Note: the PDK is modified. The flow below ran on IHP SG13G2 with a modified .lib file, in which the cells' delays, pin capacitances and power were randomly rescaled. The results are therefore not those of the original IHP SG13G2. The other PDK files (.lef, .gds, wire RC) are unchanged.

===== config.mk =====
export PLATFORM = ihp-sg13g2
export DESIGN_NAME = fetch_stage_flat
export DESIGN_NICKNAME = d
export VERILOG_FILES = /design/src/rtl/fetch_stage_if.sv /design/src/rtl/fetch_stage.sv /design/src/flat_wrapper.sv
export SDC_FILE = /design/constraint.sdc
export NUM_CORES = 1
export LEC_CHECK = 0
export BUFFER_PORTS_ARGS = -buffer_cell sg13g2_buf_4
export CORE_MARGIN = 22
export CORE_UTILIZATION = 48
export DETAILED_ROUTE_END_ITERATION = 8
export GPL_ROUTABILITY_DRIVEN = 0
export HOLD_SLACK_MARGIN = 0.12
export LIB_FILES = /design/modified/sg13g2_stdcell_typ_1p20V_25C.lib
export PLACE_DENSITY = 0.78
export SLEW_MARGIN = 20
export SYNTH_ARGS = -nofsm -noshare
export SYNTH_HDL_FRONTEND = slang
export SYNTH_SLANG_ARGS = --single-unit

===== constraint.sdc =====
create_clock -name clk -period 1.82 [get_ports clk]
set_input_delay 0.546 -clock clk [delete_from_list [all_inputs] [get_ports clk]]
set_output_delay 0.546 -clock clk [all_outputs]
set_load 0.01 [all_outputs]

===== src/rtl/fetch_stage_if.sv =====
`default_nettype none
// ============================================================================
// Module   : fetch_stage_if
// Brief    : Instruction-memory request/response bus between fetch and imem.
// Revision : 1.0
// ============================================================================
interface fetch_stage_if;
    logic        imem_req;
    logic [31:0] imem_addr;
    logic        imem_ready;
    logic        imem_rvalid;
    logic [31:0] imem_rdata;

    modport master (
        output imem_req,
        output imem_addr,
        input  imem_ready,
        input  imem_rvalid,
        input  imem_rdata
    );

    modport slave (
        input  imem_req,
        input  imem_addr,
        output imem_ready,
        output imem_rvalid,
        output imem_rdata
    );
endinterface
`default_nettype wire


===== src/rtl/fetch_stage.sv =====
`default_nettype none
// ============================================================================
// Module   : fetch_stage
// Brief    : Instruction fetch with one outstanding imem request, IF/ID
//            register, stall hold buffer and redirect/flush handling.
// Revision : 1.0
// ============================================================================
module fetch_stage #(
    parameter logic [31:0] RESET_PC  = 32'h0000_0000,
    parameter logic [31:0] NOP_INSTR = 32'h0000_0013
) (
    input  wire logic        clk,
    input  wire logic        rst_n,
    input  wire logic        stall,
    input  wire logic        redirect,
    input  wire logic [31:0] redirect_pc,
    fetch_stage_if.master    imem,
    output logic [31:0]      if_id_pc,
    output logic [31:0]      if_id_instr,
    output logic             if_id_valid
);

    typedef enum logic [2:0] {
        S_IDLE  = 3'd0,
        S_ISSUE = 3'd1,
        S_WAIT  = 3'd2,
        S_HOLD  = 3'd3,
        S_DROP  = 3'd4
    } state_t;

    localparam logic [31:0] c_ALIGN_MASK = 32'hFFFF_FFFC;
    localparam logic [31:0] c_RESET_PC   = RESET_PC & c_ALIGN_MASK;

    state_t      r_state;
    state_t      w_state_next;
    logic [31:0] r_pc;
    logic [31:0] w_pc_next;
    logic [31:0] r_hold_buf;
    logic [31:0] w_hold_buf_next;
    logic [31:0] r_if_id_pc;
    logic [31:0] w_if_id_pc_next;
    logic [31:0] r_if_id_instr;
    logic [31:0] w_if_id_instr_next;
    logic        r_if_id_valid;
    logic        w_if_id_valid_next;

    logic        w_req;
    logic        w_deliver;
    logic [31:0] w_deliver_instr;
    logic [31:0] w_redirect_pc;
    logic [31:0] w_pc_inc;

    assign w_redirect_pc = redirect_pc & c_ALIGN_MASK;
    assign w_pc_inc      = r_pc + 32'd4;

    always_ff @(posedge clk or negedge rst_n) begin
        if (!rst_n) begin
            r_state       <= S_IDLE;
            r_pc          <= c_RESET_PC;
            r_hold_buf    <= 32'd0;
            r_if_id_pc    <= 32'd0;
            r_if_id_instr <= NOP_INSTR;
            r_if_id_valid <= 1'b0;
        end else begin
            r_state       <= w_state_next;
            r_pc          <= w_pc_next;
            r_hold_buf    <= w_hold_buf_next;
            r_if_id_pc    <= w_if_id_pc_next;
            r_if_id_instr <= w_if_id_instr_next;
            r_if_id_valid <= w_if_id_valid_next;
        end
    end

    always_comb begin
        w_state_next    = r_state;
        w_pc_next       = r_pc;
        w_hold_buf_next = r_hold_buf;
        w_req           = 1'b0;
        w_deliver       = 1'b0;
        w_deliver_instr = r_hold_buf;

        case (r_state)
            S_IDLE: begin
                w_state_next = S_ISSUE;
            end
            S_ISSUE: begin
                w_req = 1'b1;
                if (imem.imem_ready) begin
                    // An accepted request for a stale address must have its response dropped.
                    w_state_next = redirect ? S_DROP : S_WAIT;
                end
            end
            S_WAIT: begin
                if (imem.imem_rvalid) begin
                    if (redirect) begin
                        w_state_next = S_ISSUE;
                    end else if (stall) begin
                        w_deliver       = 1'b1;
                        w_deliver_instr = imem.imem_rdata;
                        w_pc_next       = w_pc_inc;
                        w_state_next    = S_ISSUE;
                    end else begin
                        w_hold_buf_next = imem.imem_rdata;
                        w_state_next    = S_HOLD;
                    end
                end else if (redirect) begin
                    w_state_next = S_DROP;
                end
            end
            S_HOLD: begin
                if (redirect) begin
                    w_state_next = S_ISSUE;
                end else if (stall) begin
                    w_deliver       = 1'b1;
                    w_deliver_instr = r_hold_buf;
                    w_pc_next       = w_pc_inc;
                    w_state_next    = S_ISSUE;
                end
            end
            S_DROP: begin
                if (imem.imem_rvalid) begin
                    w_state_next = S_ISSUE;
                end
            end
            default: begin
                w_state_next = S_IDLE;
            end
        endcase

        // A redirect retargets the fetch pc from any state.
        if (redirect) begin
            w_pc_next = w_redirect_pc;
        end
    end

    // IF/ID: flush wins over stall; stall=0 freezes the register.
    always_comb begin
        w_if_id_pc_next    = r_if_id_pc;
        w_if_id_instr_next = r_if_id_instr;
        w_if_id_valid_next = r_if_id_valid;
        if (redirect) begin
            w_if_id_instr_next = NOP_INSTR;
            w_if_id_valid_next = 1'b0;
        end else if (w_deliver) begin
            w_if_id_pc_next    = r_pc;
            w_if_id_instr_next = w_deliver_instr;
            w_if_id_valid_next = 1'b1;
        end else if (stall) begin
            w_if_id_instr_next = NOP_INSTR;
            w_if_id_valid_next = 1'b0;
        end
    end

    assign imem.imem_req  = w_req;
    assign imem.imem_addr = r_pc;
    assign if_id_pc       = r_if_id_pc;
    assign if_id_instr    = r_if_id_instr;
    assign if_id_valid    = r_if_id_valid;

endmodule
`default_nettype wire


===== src/flat_wrapper.sv =====
// flat-port wrapper written by rule: the top's interface ports become plain ports
module fetch_stage_flat 
#(
    parameter logic [31:0] RESET_PC  = 32'h0000_0000,
    parameter logic [31:0] NOP_INSTR = 32'h0000_0013
)
  (clk, rst_n, stall, redirect, redirect_pc, if_id_pc, if_id_instr, if_id_valid, imem_imem_req, imem_imem_addr, imem_imem_ready, imem_imem_rvalid, imem_imem_rdata);
  fetch_stage_if imem_i ();
  input  wire logic clk;
  input  wire logic rst_n;
  input  wire logic stall;
  input  wire logic redirect;
  input  wire logic [31:0] redirect_pc;
  output logic [31:0] if_id_pc;
  output logic [31:0] if_id_instr;
  output logic if_id_valid;
  output wire logic [$bits(imem_i.imem_req)-1:0] imem_imem_req;
  output wire logic [$bits(imem_i.imem_addr)-1:0] imem_imem_addr;
  input wire logic [$bits(imem_i.imem_ready)-1:0] imem_imem_ready;
  input wire logic [$bits(imem_i.imem_rvalid)-1:0] imem_imem_rvalid;
  input wire logic [$bits(imem_i.imem_rdata)-1:0] imem_imem_rdata;
  assign imem_imem_req = imem_i.imem_req;
  assign imem_imem_addr = imem_i.imem_addr;
  assign imem_i.imem_ready = imem_imem_ready;
  assign imem_i.imem_rvalid = imem_imem_rvalid;
  assign imem_i.imem_rdata = imem_imem_rdata;
  fetch_stage #(.RESET_PC(RESET_PC), .NOP_INSTR(NOP_INSTR)) u_core (.clk(clk), .rst_n(rst_n), .stall(stall), .redirect(redirect), .redirect_pc(redirect_pc), .imem(imem_i), .if_id_pc(if_id_pc), .if_id_instr(if_id_instr), .if_id_valid(if_id_valid));
endmodule

===== ihp-sg13g2_excerpts/config.mk =====
# From ihp-sg13g2/config.mk (excerpt)
# The design's config.mk overrides what is set with ?=.
export DONT_USE_CELLS += \
sg13g2_lgcp_1 \
sg13g2_sighold \
sg13g2_slgcp_1 \
sg13g2_dfrbp_2
export IO_PLACER_V ?= Metal2
export IO_PLACER_H ?= Metal3
export MIN_ROUTING_LAYER    ?= Metal2
export MAX_ROUTING_LAYER    ?= Metal5

===== ihp-sg13g2_excerpts/tech.lef =====
# From ihp-sg13g2/lef/sg13g2_tech.lef (excerpt)
LAYER Metal2
  TYPE ROUTING ;
  DIRECTION VERTICAL ;
  PITCH 0.48 ;
  WIDTH 0.20 ;
END Metal2
LAYER Metal3
  TYPE ROUTING ;
  DIRECTION HORIZONTAL ;
  PITCH 0.42 ;
  WIDTH 0.20 ;
END Metal3
LAYER Metal4
  TYPE ROUTING ;
  DIRECTION VERTICAL ;
  PITCH 0.48 ;
  WIDTH 0.20 ;
END Metal4
LAYER Metal5
  TYPE ROUTING ;
  DIRECTION HORIZONTAL ;
  PITCH 0.42 ;
  WIDTH 0.20 ;
END Metal5
# From ihp-sg13g2/lef/sg13g2_stdcell.lef (excerpt)
SITE CoreSite
  CLASS CORE ;
  SIZE 0.48 BY 3.78 ;
END CoreSite

===== ihp-sg13g2_excerpts/setRC.tcl =====
# From ihp-sg13g2/setRC.tcl (excerpt)
# kohm/um and pF/um, for estimates until the routed wires are extracted.
set_layer_rc -layer Metal2 -resistance 2.53519E-03 -capacitance 1.69121E-04
set_layer_rc -layer Metal3 -resistance 1.54329E-03 -capacitance 1.82832E-04
set_layer_rc -layer Metal4 -resistance 6.31424E-04 -capacitance 1.66454E-04
set_layer_rc -layer Metal5 -resistance 6.84051E-04 -capacitance 8.57431E-05
set_wire_rc -signal -resistance 2.07259E-03 -capacitance 1.73072E-04
set_wire_rc -clock -resistance 2.48603E-03 -capacitance 1.44812E-04

===== ihp-sg13g2_excerpts/modified/cells.lib =====
/* modified .lib (not the original values) */
/* Excerpt of the modified library that the flow read. Cells: for some kinds of gate, the type with
   the most instances after synthesis. Some cells of the worst setup path after synthesis are
   included. Delay tables are given for some arcs of that path, cut to the rows and columns near its
   slews and loads. Where several tables fit an arc's edges, the slowest sets its delay; tables that
   set no delay on this path are left out. Further tables are examples, with their first few index
   points only. Everything else is left out. */
/* /design/modified/sg13g2_stdcell_typ_1p20V_25C.lib (modified) */
library (sg13g2_stdcell_typ_1p20V_25C) {
  delay_model : table_lookup;
  capacitive_load_unit (1,pf);
  leakage_power_unit : "1pW";
  time_unit : "1ns";
  voltage_unit : "1V";
  input_threshold_pct_fall : 50;
  input_threshold_pct_rise : 50;
  nom_voltage : 1.2;
  output_threshold_pct_fall : 50;
  output_threshold_pct_rise : 50;
  slew_lower_threshold_pct_fall : 20;
  slew_lower_threshold_pct_rise : 20;
  slew_upper_threshold_pct_fall : 80;
  slew_upper_threshold_pct_rise : 80;
  power_lut_template (POWER_7x7ds1) {
    variable_1 : input_transition_time;
    variable_2 : total_output_net_capacitance;
  }
  lu_table_template (TIMING_DELAY_7x7ds1) {
    variable_1 : input_net_transition;
    variable_2 : total_output_net_capacitance;
  }
  power_lut_template (passive_POWER_7x1ds1) {
    variable_1 : input_transition_time;
  }
  cell (sg13g2_a22oi_1) {
    area : 10.8486;
    cell_leakage_power : 77.7644;
    pin (Y) {
      direction : "output";
      function : "!((A1*A2)+(B1*B2))";
      max_capacitance : 0.3;
      timing () {
        related_pin : "A1";
        timing_sense : negative_unate;
        timing_type : combinational;
        cell_rise (TIMING_DELAY_7x7ds1) {
          index_1 ("0.0186, 0.0966, 0.174");
          index_2 ("0.001, 0.0234");
          values ( \
            "0.0908465, 0.311724", \
            "0.137807, 0.367678", \
            "0.165733, 0.414253" \
          );
        }
      }
      internal_power () {
        related_pin : "B2";
        rise_power (POWER_7x7ds1) {
          index_1 ("0.0186, 0.0966, 0.174");
          index_2 ("0.001, 0.0234, 0.039");
          values ( \
            "0.00267612, 0.00292882, 0.00291662", \
            "0.00240226, 0.00269498, 0.00275746", \
            "0.00245646, 0.00267491, 0.00266608" \
          );
        }
      }
    }
    pin (A1) {
      direction : "input";
      capacitance : 0.00381744;
    }
    pin (A2) {
      direction : "input";
      capacitance : 0.0038077;
    }
    pin (B1) {
      direction : "input";
      capacitance : 0.00373658;
    }
    pin (B2) {
      direction : "input";
      capacitance : 0.00370893;
    }
  }
  cell (sg13g2_and4_1) {
    area : 14.5152;
    cell_leakage_power : 129.123;
    pin (X) {
      direction : "output";
      function : "(A*B*C*D)";
      max_capacitance : 0.3;
      timing () {
        related_pin : "A";
        timing_sense : positive_unate;
        timing_type : combinational;
        cell_rise (TIMING_DELAY_7x7ds1) {
          index_1 ("0.0186, 0.0966, 0.174");
          index_2 ("0.001, 0.0234, 0.039");
          values ( \
            "0.160434, 0.277276, 0.341527", \
            "0.202843, 0.320652, 0.384789", \
            "0.237479, 0.356582, 0.421146" \
          );
        }
      }
    }
    pin (A) {
      direction : "input";
      capacitance : 0.00234607;
    }
    pin (B) {
      direction : "input";
      capacitance : 0.00247083;
    }
    pin (C) {
      direction : "input";
      capacitance : 0.00246628;
    }
    pin (D) {
      direction : "input";
      capacitance : 0.00247416;
    }
  }
  cell (sg13g2_buf_1) {
    area : 7.2576;
    cell_leakage_power : 61.7775;
    pin (X) {
      direction : "output";
      function : "A";
      max_capacitance : 0.3;
    }
    pin (A) {
      direction : "input";
      capacitance : 0.00271607;
    }
  }
  cell (sg13g2_buf_4) {
    area : 14.5152;
    pin (X) {
      direction : "output";
      function : "A";
      max_capacitance : 1.2;
      timing () {
        related_pin : "A";
        timing_sense : positive_unate;
        timing_type : combinational;
        cell_fall (TIMING_DELAY_7x7ds1) {
          index_1 ("0.0186, 0.0966");
          index_2 ("0.001, 0.0936");
          values ( \
            "0.0736846, 0.149442", \
            "0.117817, 0.194765" \
          );
        }
      }
    }
    pin (A) {
      direction : "input";
      capacitance : 0.00444258;
    }
  }
  cell (sg13g2_dfrbpq_1) {
    area : 48.9888;
    cell_leakage_power : 403.308;
    pin (Q) {
      direction : "output";
      function : "IQ";
      max_capacitance : 0.3;
      timing () {
        related_pin : "CLK";
        timing_sense : non_unate;
        timing_type : rising_edge;
        cell_rise (TIMING_DELAY_7x7ds1) {
          index_1 ("0.0186, 0.0966");
          index_2 ("0.001, 0.0234, 0.039");
          values ( \
            "0.234468, 0.332334, 0.397308", \
            "0.290824, 0.389553, 0.454701" \
          );
        }
      }
    }
    pin (CLK) {
      direction : "input";
      capacitance : 0.00362828;
      internal_power () {
        rise_power (passive_POWER_7x1ds1) {
          index_1 ("0.0186, 0.0966");
          values ( \
            "0.0148027, 0.0142851" \
          );
        }
      }
    }
    pin (D) {
      direction : "input";
      capacitance : 0.0018597;
    }
    pin (RESET_B) {
      direction : "input";
      capacitance : 0.00666352;
    }
    ff (IQ,IQN) {
      clear : "RESET_B'";
      clocked_on : "CLK";
      next_state : "D";
    }
  }
  cell (sg13g2_inv_1) {
    area : 5.4432;
    cell_leakage_power : 59.853;
    pin (Y) {
      direction : "output";
      function : "!(A)";
      max_capacitance : 0.3;
      timing () {
        related_pin : "A";
        timing_sense : negative_unate;
        timing_type : combinational;
        cell_rise (TIMING_DELAY_7x7ds1) {
          index_1 ("0.0186, 0.0966, 0.174");
          index_2 ("0.001, 0.0234");
          values ( \
            "0.0277623, 0.114611", \
            "0.0537751, 0.171962", \
            "0.0667701, 0.217391" \
          );
        }
      }
    }
    pin (A) {
      direction : "input";
      capacitance : 0.00289612;
    }
  }
  cell (sg13g2_mux2_1) {
    area : 18.144;
    cell_leakage_power : 169.974;
    pin (X) {
      direction : "output";
      function : "(!S*A0)+(S*A1)";
      max_capacitance : 0.3;
      timing () {
        related_pin : "A0";
        timing_sense : positive_unate;
        timing_type : combinational;
        cell_rise (TIMING_DELAY_7x7ds1) {
          index_1 ("0.0186, 0.0966");
          index_2 ("0.001, 0.0234");
          values ( \
            "0.0925374, 0.175255", \
            "0.134134, 0.217242" \
          );
        }
      }
      internal_power () {
        related_pin : "S";
        rise_power (POWER_7x7ds1) {
          index_1 ("0.0186, 0.0966, 0.174");
          index_2 ("0.001, 0.0234, 0.039");
          values ( \
            "0.0130705, 0.0136186, 0.0136582", \
            "0.012939, 0.0134593, 0.0135434", \
            "0.0128941, 0.0133124, 0.0134011" \
          );
        }
      }
    }
    pin (A0) {
      direction : "input";
      capacitance : 0.00339227;
    }
    pin (A1) {
      direction : "input";
      capacitance : 0.00351922;
    }
    pin (S) {
      direction : "input";
      capacitance : 0.00616138;
    }
  }
  cell (sg13g2_nand2_1) {
    area : 7.2576;
    cell_leakage_power : 62.5591;
    pin (Y) {
      direction : "output";
      function : "!(A*B)";
      max_capacitance : 0.3;
      timing () {
        related_pin : "A";
        timing_sense : negative_unate;
        timing_type : combinational;
        cell_rise (TIMING_DELAY_7x7ds1) {
          index_1 ("0.0186, 0.0966");
          index_2 ("0.001, 0.0234");
          values ( \
            "0.027716, 0.10597", \
            "0.0533208, 0.158006" \
          );
        }
      }
    }
    pin (A) {
      direction : "input";
      capacitance : 0.00291479;
    }
    pin (B) {
      direction : "input";
      capacitance : 0.0030079;
    }
  }
  cell (sg13g2_nor4_1) {
    area : 10.8864;
    cell_leakage_power : 83.7999;
    pin (Y) {
      direction : "output";
      function : "!(A+B+C+D)";
      max_capacitance : 0.3;
      timing () {
        related_pin : "A";
        timing_sense : negative_unate;
        timing_type : combinational;
        cell_rise (TIMING_DELAY_7x7ds1) {
          index_1 ("0.0186, 0.0966, 0.174");
          index_2 ("0.001, 0.0234");
          values ( \
            "0.128616, 0.424688", \
            "0.156689, 0.453627", \
            "0.175393, 0.47506" \
          );
        }
      }
    }
    pin (A) {
      direction : "input";
      capacitance : 0.00340489;
    }
    pin (B) {
      direction : "input";
      capacitance : 0.00342342;
    }
    pin (C) {
      direction : "input";
      capacitance : 0.00338846;
    }
    pin (D) {
      direction : "input";
      capacitance : 0.00322915;
    }
  }
  cell (sg13g2_o21ai_1) {
    area : 9.072;
    cell_leakage_power : 72.1848;
    pin (Y) {
      direction : "output";
      function : "!((A1+A2)*B1)";
      max_capacitance : 0.3;
      timing () {
        related_pin : "A1";
        timing_sense : negative_unate;
        timing_type : combinational;
        cell_fall (TIMING_DELAY_7x7ds1) {
          index_1 ("0.0186, 0.0966");
          index_2 ("0.001, 0.0234, 0.039");
          values ( \
            "0.085734, 0.26156, 0.381278", \
            "0.135443, 0.326627, 0.44721" \
          );
        }
      }
      timing () {
        related_pin : "A2";
        timing_sense : negative_unate;
        timing_type : combinational;
        cell_fall (TIMING_DELAY_7x7ds1) {
          index_1 ("0.0186, 0.0966, 0.174");
          index_2 ("0.001, 0.0234");
          values ( \
            "0.0727464, 0.247295", \
            "0.115746, 0.312171", \
            "0.139252, 0.365656" \
          );
        }
      }
    }
    pin (A1) {
      direction : "input";
      capacitance : 0.00360756;
    }
    pin (A2) {
      direction : "input";
      capacitance : 0.00357444;
    }
    pin (B1) {
      direction : "input";
      capacitance : 0.0034343;
    }
  }
  cell (sg13g2_or3_1) {
    area : 12.7008;
    cell_leakage_power : 76.8115;
    pin (X) {
      direction : "output";
      function : "(A+B+C)";
      max_capacitance : 0.3;
      timing () {
        related_pin : "B";
        timing_sense : positive_unate;
        timing_type : combinational;
        cell_fall (TIMING_DELAY_7x7ds1) {
          index_1 ("0.0186, 0.0966, 0.174");
          index_2 ("0.001, 0.0234, 0.039");
          values ( \
            "0.144761, 0.229496, 0.272254", \
            "0.176587, 0.261626, 0.304845", \
            "0.200201, 0.287027, 0.330531" \
          );
        }
      }
    }
    pin (A) {
      direction : "input";
      capacitance : 0.00303525;
    }
    pin (B) {
      direction : "input";
      capacitance : 0.00295733;
    }
    pin (C) {
      direction : "input";
      capacitance : 0.0028116;
    }
  }
  cell (sg13g2_tielo) {
    area : 7.2576;
    cell_leakage_power : 37.0227;
    pin (L_LO) {
      direction : "output";
      function : "0";
    }
  }
  cell (sg13g2_xnor2_1) {
    area : 14.5152;
    cell_leakage_power : 177.238;
    pin (Y) {
      direction : "output";
      function : "!(A^B)";
      max_capacitance : 0.3;
      timing () {
        related_pin : "B";
        timing_sense : positive_unate;
        timing_type : combinational;
        when : "A";
        cell_rise (TIMING_DELAY_7x7ds1) {
          index_1 ("0.174, 0.3294, 0.6408");
          index_2 ("0.001, 0.0234, 0.039");
          values ( \
            "0.169134, 0.265357, 0.325701", \
            "0.211048, 0.310741, 0.370795", \
            "0.26942, 0.378426, 0.438735" \
          );
        }
      }
    }
    pin (A) {
      direction : "input";
      capacitance : 0.00556557;
    }
    pin (B) {
      direction : "input";
      capacitance : 0.00503743;
    }
  }
}

(results with the modified .lib)
== Yosys cells after proc, flatten, opt, wreduce, memory -nomap -nowiden ==
Index checks and enable logic that the tools add are counted.

* Register bits after elaboration: 132
* Output and inout port bits: 98
* Word-level logic and storage cells: 52

* $add $sub $neg: 1
* Eq/ne operators: 8
* Multiplexer cells: 28
* Bitwise gates (word level): 2
* Reduce and logical (&&, ||, !) cells: 7

{| class="wikitable"
|+ Operator list
! cell !! number
|-
| 32-bit two-way mux || 9
|-
| 32-bit one-hot mux with 2 select lines || 1
|-
| 32-bit by 3-bit adder with 32-bit output, second input constant || 1
|-
| 3-bit two-way mux || 8
|-
| 3-bit one-hot mux with 5 select lines || 1
|-
| 4-bit AND reduction || 2
|-
| 1-bit two-way mux || 7
|-
| 3-bit by 2-bit equality test with 1-bit output, second input constant || 2
|-
| 3-bit != test, second input constant || 2
|-
| 3-bit nonzero test || 2
|-
| 2-bit != test, second input constant || 2
|-
| 2-bit AND reduction || 2
|-
| 3-bit by 1-bit equality test with 1-bit output, second input constant || 1
|-
| 3-bit equality test, second input constant || 1
|-
| 3-bit zero test || 1
|-
| 2-bit two-way mux || 1
|-
| 1-bit inverter || 2
|-
| 1-bit one-hot mux with 2 select lines || 1
|}

== Depth between registers and ports, before layout ==
* Depth in word-level cells: 6
* Depth in mapped cells: 9

== Worst setup path before layout ==
OpenSTA, ideal clock, no wires.

* Path type: input-to-reg
* From: input imem_imem_rvalid
* To: register u_core.r_pc[27] (netlist: u_core.imem.imem_addr[27])
* Setup time: 220 ps
* Arrival: 1668 ps
* Data required time: 1600 ps
* Setup slack: -68 ps
* Cell stages on the path: 8
* Path buffers: 3
* Cells stage by stage: o21ai_1 buf_4 or3_1 buf_4 buf_4 nor4_1 xnor2_1 o21ai_1

* Longest elaborated chain between the ends: 2

{| class="wikitable"
|+ Ends and longest elaborated chain
! what !! RTL line !! RTL
|-
| start: declaration || flat_wrapper.sv:20 || <nowiki>input wire logic [$bits(imem_i.imem_rvalid)-1:0] imem_imem_rvalid;</nowiki>
|-
| 3-bit != test (no line) || -- ||
|-
| 2-bit AND reduction (no line) || -- ||
|-
| end signal: assignment || fetch_stage.sv:59 || <nowiki>r_pc <= c_RESET_PC;</nowiki>
|-
| end signal: assignment || fetch_stage.sv:66 || <nowiki>r_pc <= w_pc_next;</nowiki>
|-
| end: declaration || fetch_stage.sv:36 || <nowiki>logic [31:0] r_pc;</nowiki>
|}

No other way between the ends.
A chain may end at the register's enable or synchronous reset.

== Worst setup path in the final report ==
* From: register u_core.r_state[0]
* To: register u_core.r_pc[10] (netlist: u_core.imem.imem_addr[10])

* Longest elaborated chain between the ends: 3
* Elaborated cells between the ends (all ways): 7
* Those cells by class: eq/ne: 3; mux: 2; reduce/logical: 2

{| class="wikitable"
|+ Ends and longest elaborated chain
! what !! RTL line !! RTL
|-
| start: declaration || fetch_stage.sv:34 || <nowiki>state_t r_state;</nowiki>
|-
| start signal: assignment || fetch_stage.sv:65 || <nowiki>r_state <= w_state_next;</nowiki>
|-
| 3-bit by 2-bit equality test with 1-bit output || fetch_stage.sv:82 || <nowiki>case (r_state)</nowiki>
|-
| 32-bit one-hot mux with 2 select lines, or another cell as far along || fetch_stage.sv:82 ||
|-
| 32-bit two-way mux / 2-bit AND reduction (equally long branches) || -- ||
|}

Several ways; a longest one is shown, not always the timed one.

== Use of the excerpt's cells after synthesis ==
{| class="wikitable"
|+ Instances and area
! cell !! number !! area (µm²)
|-
| dfrbpq_1 || 128 || 6270.6
|-
| mux2_1 || 96 || 1741.8
|-
| nand2_1 || 41 || 297.6
|-
| inv_1 || 37 || 201.4
|-
| o21ai_1 || 35 || 317.5
|-
| a22oi_1 || 32 || 347.2
|-
| buf_1 || 29 || 210.5
|-
| xnor2_1 || 18 || 261.3
|-
| nor4_1 || 14 || 152.4
|-
| and4_1 || 5 || 72.6
|-
| buf_4 || 5 || 72.6
|-
| or3_1 || 2 || 25.4
|-
| tielo || 1 || 7.3
|-
| types not in the excerpt (17) || 77 || 847.3
|-
| total || 520 || 10825.3
|}

== Cell delays on the worst setup path before layout ==
OpenSTA, ideal clock, no wires.

* Path type: input-to-reg
* Arrival at the input port: 0.5460 ns

{| class="wikitable"
|+ Arcs
! cell !! arc !! edge in and out !! input slew (ns) !! fanout !! output load (pF) !! cell delay (ns) !! output arrival (ns)
|-
| o21ai_1 || A1 -> Y || rise -> fall || 0.0000 || 1 || 0.0042 || 0.0989 || 0.6449
|-
| buf_4 || A -> X || fall -> fall || 0.0874 || 7 || 0.0258 || 0.1332 || 0.7781
|-
| or3_1 || B -> X || fall -> fall || 0.0430 || 1 || 0.0042 || 0.1670 || 0.9452
|-
| buf_4 || A -> X || fall -> fall || 0.0451 || 6 || 0.0215 || 0.1055 || 1.0507
|-
| buf_4 || A -> X || fall -> fall || 0.0379 || 10 || 0.0345 || 0.1121 || 1.1628
|-
| nor4_1 || A -> Y || fall -> rise || 0.0487 || 1 || 0.0051 || 0.1932 || 1.3559
|-
| xnor2_1 || B -> Y || rise -> rise || 0.1746 || 1 || 0.0038 || 0.1812 || 1.5371
|-
| o21ai_1 || A2 -> Y || rise -> fall || 0.1210 || 1 || 0.0019 || 0.1312 || 1.6683
|}

* Arrival: 1.6683 ns
* Data required time: 1.6001 ns
* Setup slack: -0.0682 ns

(results with the modified .lib)
==> run summary <==
====================================================================================================
Data required time at the worst endpoint                                                     2.04 ns
Die height                                                                               194 microns
Vias in the first global route                                                                  5161
Area overhead of the layout relative to synthesis                                              46.4%
Largest net degree at the start of global routing                                                 17
Combinational fraction of design power                                                         16.1%
Detail Route Antenna Nets                                                                          0
Count of H-tree levels built during CTS                                                            5
Avg Synthesized Cell Area                                                                 20.8 sq um
Wire length of the first global-routing pass                                            37500 microns
CP arrival                                                                                   2.18 ns
Clock insertion delay at the later pin of the skew report                                    0.48 ns
Final count of hold timing violations                                                              0
Syn Std Cell Area                                                                       0.0108 sq mm
Floorplan die width                                                                      194 microns
XOR/XNOR Fraction of Synth Area                                                                4.02%
Detailed Route WL                                                                       25600 microns
Critical Path Source Type                                                                   register
Run status                                                                              finished, violations left
Flop pwr share                                                                                 53.2%
Number of nets in the final layout                                                               902
Largest voltage drop on the vdd net                                                         19300 uV
Path class of the lowest-slack min-delay path                                           primary input to register
Antenna violations before repair                                                                   0
Final Critical Period                                                                        1.96 ns
Final standard cell count with taps included and fillers excluded                                830
Fraction of final layout cells sized beyond drive strength 1                                   35.2%
Via-to-Cell Ratio                                                                               5.96
Area of the core                                                                        0.0221 sq mm
Total number of vias                                                                            4950
Worst r2r dst                                                                           u_core.imem.imem_addr[10]
Switching Fraction                                                                             17.7%
Metal3 WL post-DR                                                                       11400 microns
Placed cell count                                                                                757
DR iter-0 viols                                                                                  300
CTS buffer count                                                                                  49
Detailed Routing Iterations Pass 1                                                                 4
Static Leak                                                                                   353 nW
Setup repair after global routing missed its margin                                              yes
Cell type with the highest aggregate area in the netlist                                sg13g2_dfrbpq_1
Max-capacitance violation count                                                                    0
Yosys top cell area share                                                                      57.9%
Port Buffer Count                                                                                161
Synthesized instance count                                                                       520
Number of cells traversed by the worst hold path                                                   2
Worst setup margin                                                                         -0.137 ns
Least-Margin Pin Slew                                                                       0.397 ns
Logic depth of the worst register-to-register path                                                 9
Cell at the root of the clock tree                                                      sg13g2_buf_8
Number of placement rows                                                                          39
Simple-gate area share of the yosys netlist                                                    9.65%
Sequential area share after synthesis                                                          57.9%
Endpoint kind of the worst setup timing path                                                register
Mux cell area share after synthesis                                                            16.1%
Cell types with the highest counts after synthesis                                      sg13g2_dfrbpq_1 (128), sg13g2_mux2_1 (96), sg13g2_nand2_1 (41)
Most frequently used flop master after synthesis                                        sg13g2_dfrbpq_1
Tap cell instance count                                                                            0
Total net switching power                                                                    2.24 mW
Clock power frac                                                                               30.7%
Count leader, synth                                                                     sg13g2_dfrbpq_1
Post-route fraction of the period consumed by the critical path                                 108%
Beginning of the worst register-to-register path                                        u_core.r_state[0]
Routed wire per std cell                                                                30.8 microns
Initial cell density of the core                                                               49.0%
Sink Count                                                                                       128
Clock-pin slew reported for the worst setup and hold paths after clock tree synthesis        0.03 ns
Main combinational cell family by area after synthesis                                  multiplexers
Top area cells in the synthesized netlist                                               sg13g2_dfrbpq_1 (58%), sg13g2_mux2_1 (16%), sg13g2_a22oi_1 (3.2%), sg13g2_o21ai_1 (2.9%), sg13g2_nand2_1 (2.7%)
Largest buffer count on any clock path                                                             3
Min-Delay Endpoint                                                                      u_core.r_state[1]
Synthesis Warnings                                                                                 1
Highest net fanout along the worst path                                                            3
Maximum operating frequency                                                                0.511 GHz
Metal2 Wirelength                                                                       13300 microns
Detail Route Metal4 WL                                                                   869 microns
Worst R2R Setup Slack                                                                       -0.14 ns
Worst setup path category                                                               register to register
Startpoint of the lowest-slack hold path                                                    redirect
Violations in the final reports                                                         max-fanout violations, negative setup slack
Global route overflow                                                                              0
Power per cell area                                                                      799 mW/mm^2
IO Count                                                                                         168
Worst-case clock skew                                                                     0.00670 ns
Count of pins over their slew limit                                                                0
Max-fanout violation count                                                                         1
Total Power                                                                                  12.7 mW
Flops & latches, synth                                                                           128
Cell-internal power                                                                          10.4 mW
Global router's overall resource usage                                                         8.96%
Distinct cell type count of the synthesized netlist                                               30
Half-perimeter wire length of the detailed placement result                             19300 microns
Drt drc                                                                                            0
Die Outline Area                                                                        0.0377 sq mm
TritonCTS clock tree                                                                            done
Smallest hold slack                                                                         0.292 ns
Relative slew slack                                                                            84.2%
Diodes inserted                                                                                    0
Complex-gate fraction of the synthesized area                                                  6.51%
Setup violation total in the final timing report                                                  11
====================================================================================================
worst max-delay path: stages (launching register included):
cell and delay (ns):
sg13g2_dfrbpq_1 0.27, sg13g2_o21ai_1 0.20, sg13g2_buf_2 0.15, sg13g2_buf_2 0.10, sg13g2_nor4_2 0.21, sg13g2_buf_1 0.17
sg13g2_buf_2 0.11, sg13g2_nand2_2 0.07, sg13g2_xor2_1 0.15, sg13g2_o21ai_1 0.24
metrics by stage:
step | utilization (%) | worst slack [ns] | setup TNS, ns | area (sq um)
3_3_place_gp | 63.0 | -0.310 | -20.56 | 13900
2_1_floorplan | - | -0.0302 | -0.121 | 11000
5_1_grt | 71.8 | -0.295 | -3.27 | 15900
6_report | 71.8 | -0.137 | -0.692 | 15900
4_1_cts | 70.1 | -0.00833 | -0.00833 | 15500
3_5_place_dp | 63.0 | -0.394 | -23.80 | 13900
power groups by stage:
stage                     logic [mW]  registers [mW]  clock network, mW
after global routing            2.18            6.80               4.05
after CTS                       1.99            6.74               3.92
after floorplan                 1.03            6.80                  0
after detailed placement        1.96            6.78                  0
after global placement          1.91            6.76                  0
final                           2.04            6.74               3.89
worst max path at each step:
stage                                  from  cells after the start                         to  slack (ns)
after global placement     imem_imem_rvalid                      8  u_core.imem.imem_addr[10]       -0.31
after global routing      u_core.r_state[0]                      9  u_core.imem.imem_addr[10]       -0.30
after CTS                 u_core.r_state[0]                      4              imem_imem_req      -0.008
after detailed placement   imem_imem_rvalid                      9      u_core.if_id_instr[2]       -0.39
after floorplan            imem_imem_rvalid                      6  u_core.imem.imem_addr[15]       -0.03
final                     u_core.r_state[0]                      9  u_core.imem.imem_addr[10]       -0.14
placed cells by master, fill, tap and decap left out, types with 2 or more instances in the layout:
| master | synthesis | layout |
|---|---|---|
| sg13g2_and4_1 | 5 | 5 |
| sg13g2_buf_1 | 29 | 86 |
| sg13g2_nand4_1 | 14 | 14 |
| sg13g2_mux2_1 | 96 | 96 |
| sg13g2_nor3_2 | 0 | 5 |
| sg13g2_nand3_1 | 8 | 8 |
| sg13g2_xnor2_1 | 18 | 18 |
| sg13g2_a21oi_1 | 3 | 3 |
| sg13g2_buf_4 | 5 | 171 |
| sg13g2_inv_1 | 37 | 36 |
| sg13g2_a22oi_1 | 32 | 32 |
| sg13g2_and3_1 | 2 | 2 |
| sg13g2_tielo | 1 | 4 |
| sg13g2_o21ai_1 | 35 | 35 |
| sg13g2_nor2_1 | 8 | 8 |
| sg13g2_dfrbpq_1 | 128 | 127 |
| sg13g2_and2_1 | 4 | 4 |
| sg13g2_nand2b_1 | 3 | 2 |
| sg13g2_nand2_1 | 41 | 40 |
| sg13g2_buf_8 | 0 | 46 |
| sg13g2_xor2_1 | 12 | 12 |
| sg13g2_buf_2 | 10 | 33 |
| sg13g2_buf_16 | 1 | 16 |
| sg13g2_nor4_2 | 1 | 15 |
cell families (layout without fill, tap and decap cells):
kind of cell | Yosys count | after routing
buffers and inverters | 82 | 389
other | 1 | 4
xor gates and xnor gates | 30 | 30
muxes | 96 | 96
and+or+nand+nor | 112 | 112
AOI/OAI and AO/OA | 71 | 71
DFF | 128 | 128
final cells by class:
type                            count  area (sq um)
Clock buffer                       49          1500
Timing Repair Buffer              303          3710
Sequential cell                   128          6270
Inverter                           37           207
Multi-Input combinational cell    309          4130
Fill cell                         917          6230
Tie cell                            4          29.0
timing repair:
item / CTS / global route
resized for setup: 8 / 36
pin swaps: 5 / 47
endpoints found under the setup margin: 20 / 55
hold buffers: 0 / 0
setup buffers: 4 / 21
sequential cells by signal, summed over array words and instances (netlist names):
name and flops:
u_core.r_state 3, u_core.imem.imem_addr 30, u_core.if_id_instr 32, u_core.if_id_pc 30, u_core.if_id_valid 1, u_core.r_hold_buf 32
metal layers:
| metal | part of all wire, % | vias up | track usage [%] |
|---|---|---|---|
| Metal2 | 52 | 2274 | 22.3 |
| Metal5 | 0.051 | - | 0 |
| Metal1 | - | 2545 | - |
| Metal3 | 45 | 129 | 14.2 |
| Metal4 | 3.4 | 2 | 0.181 |
(Power assumes the default switching activity.)
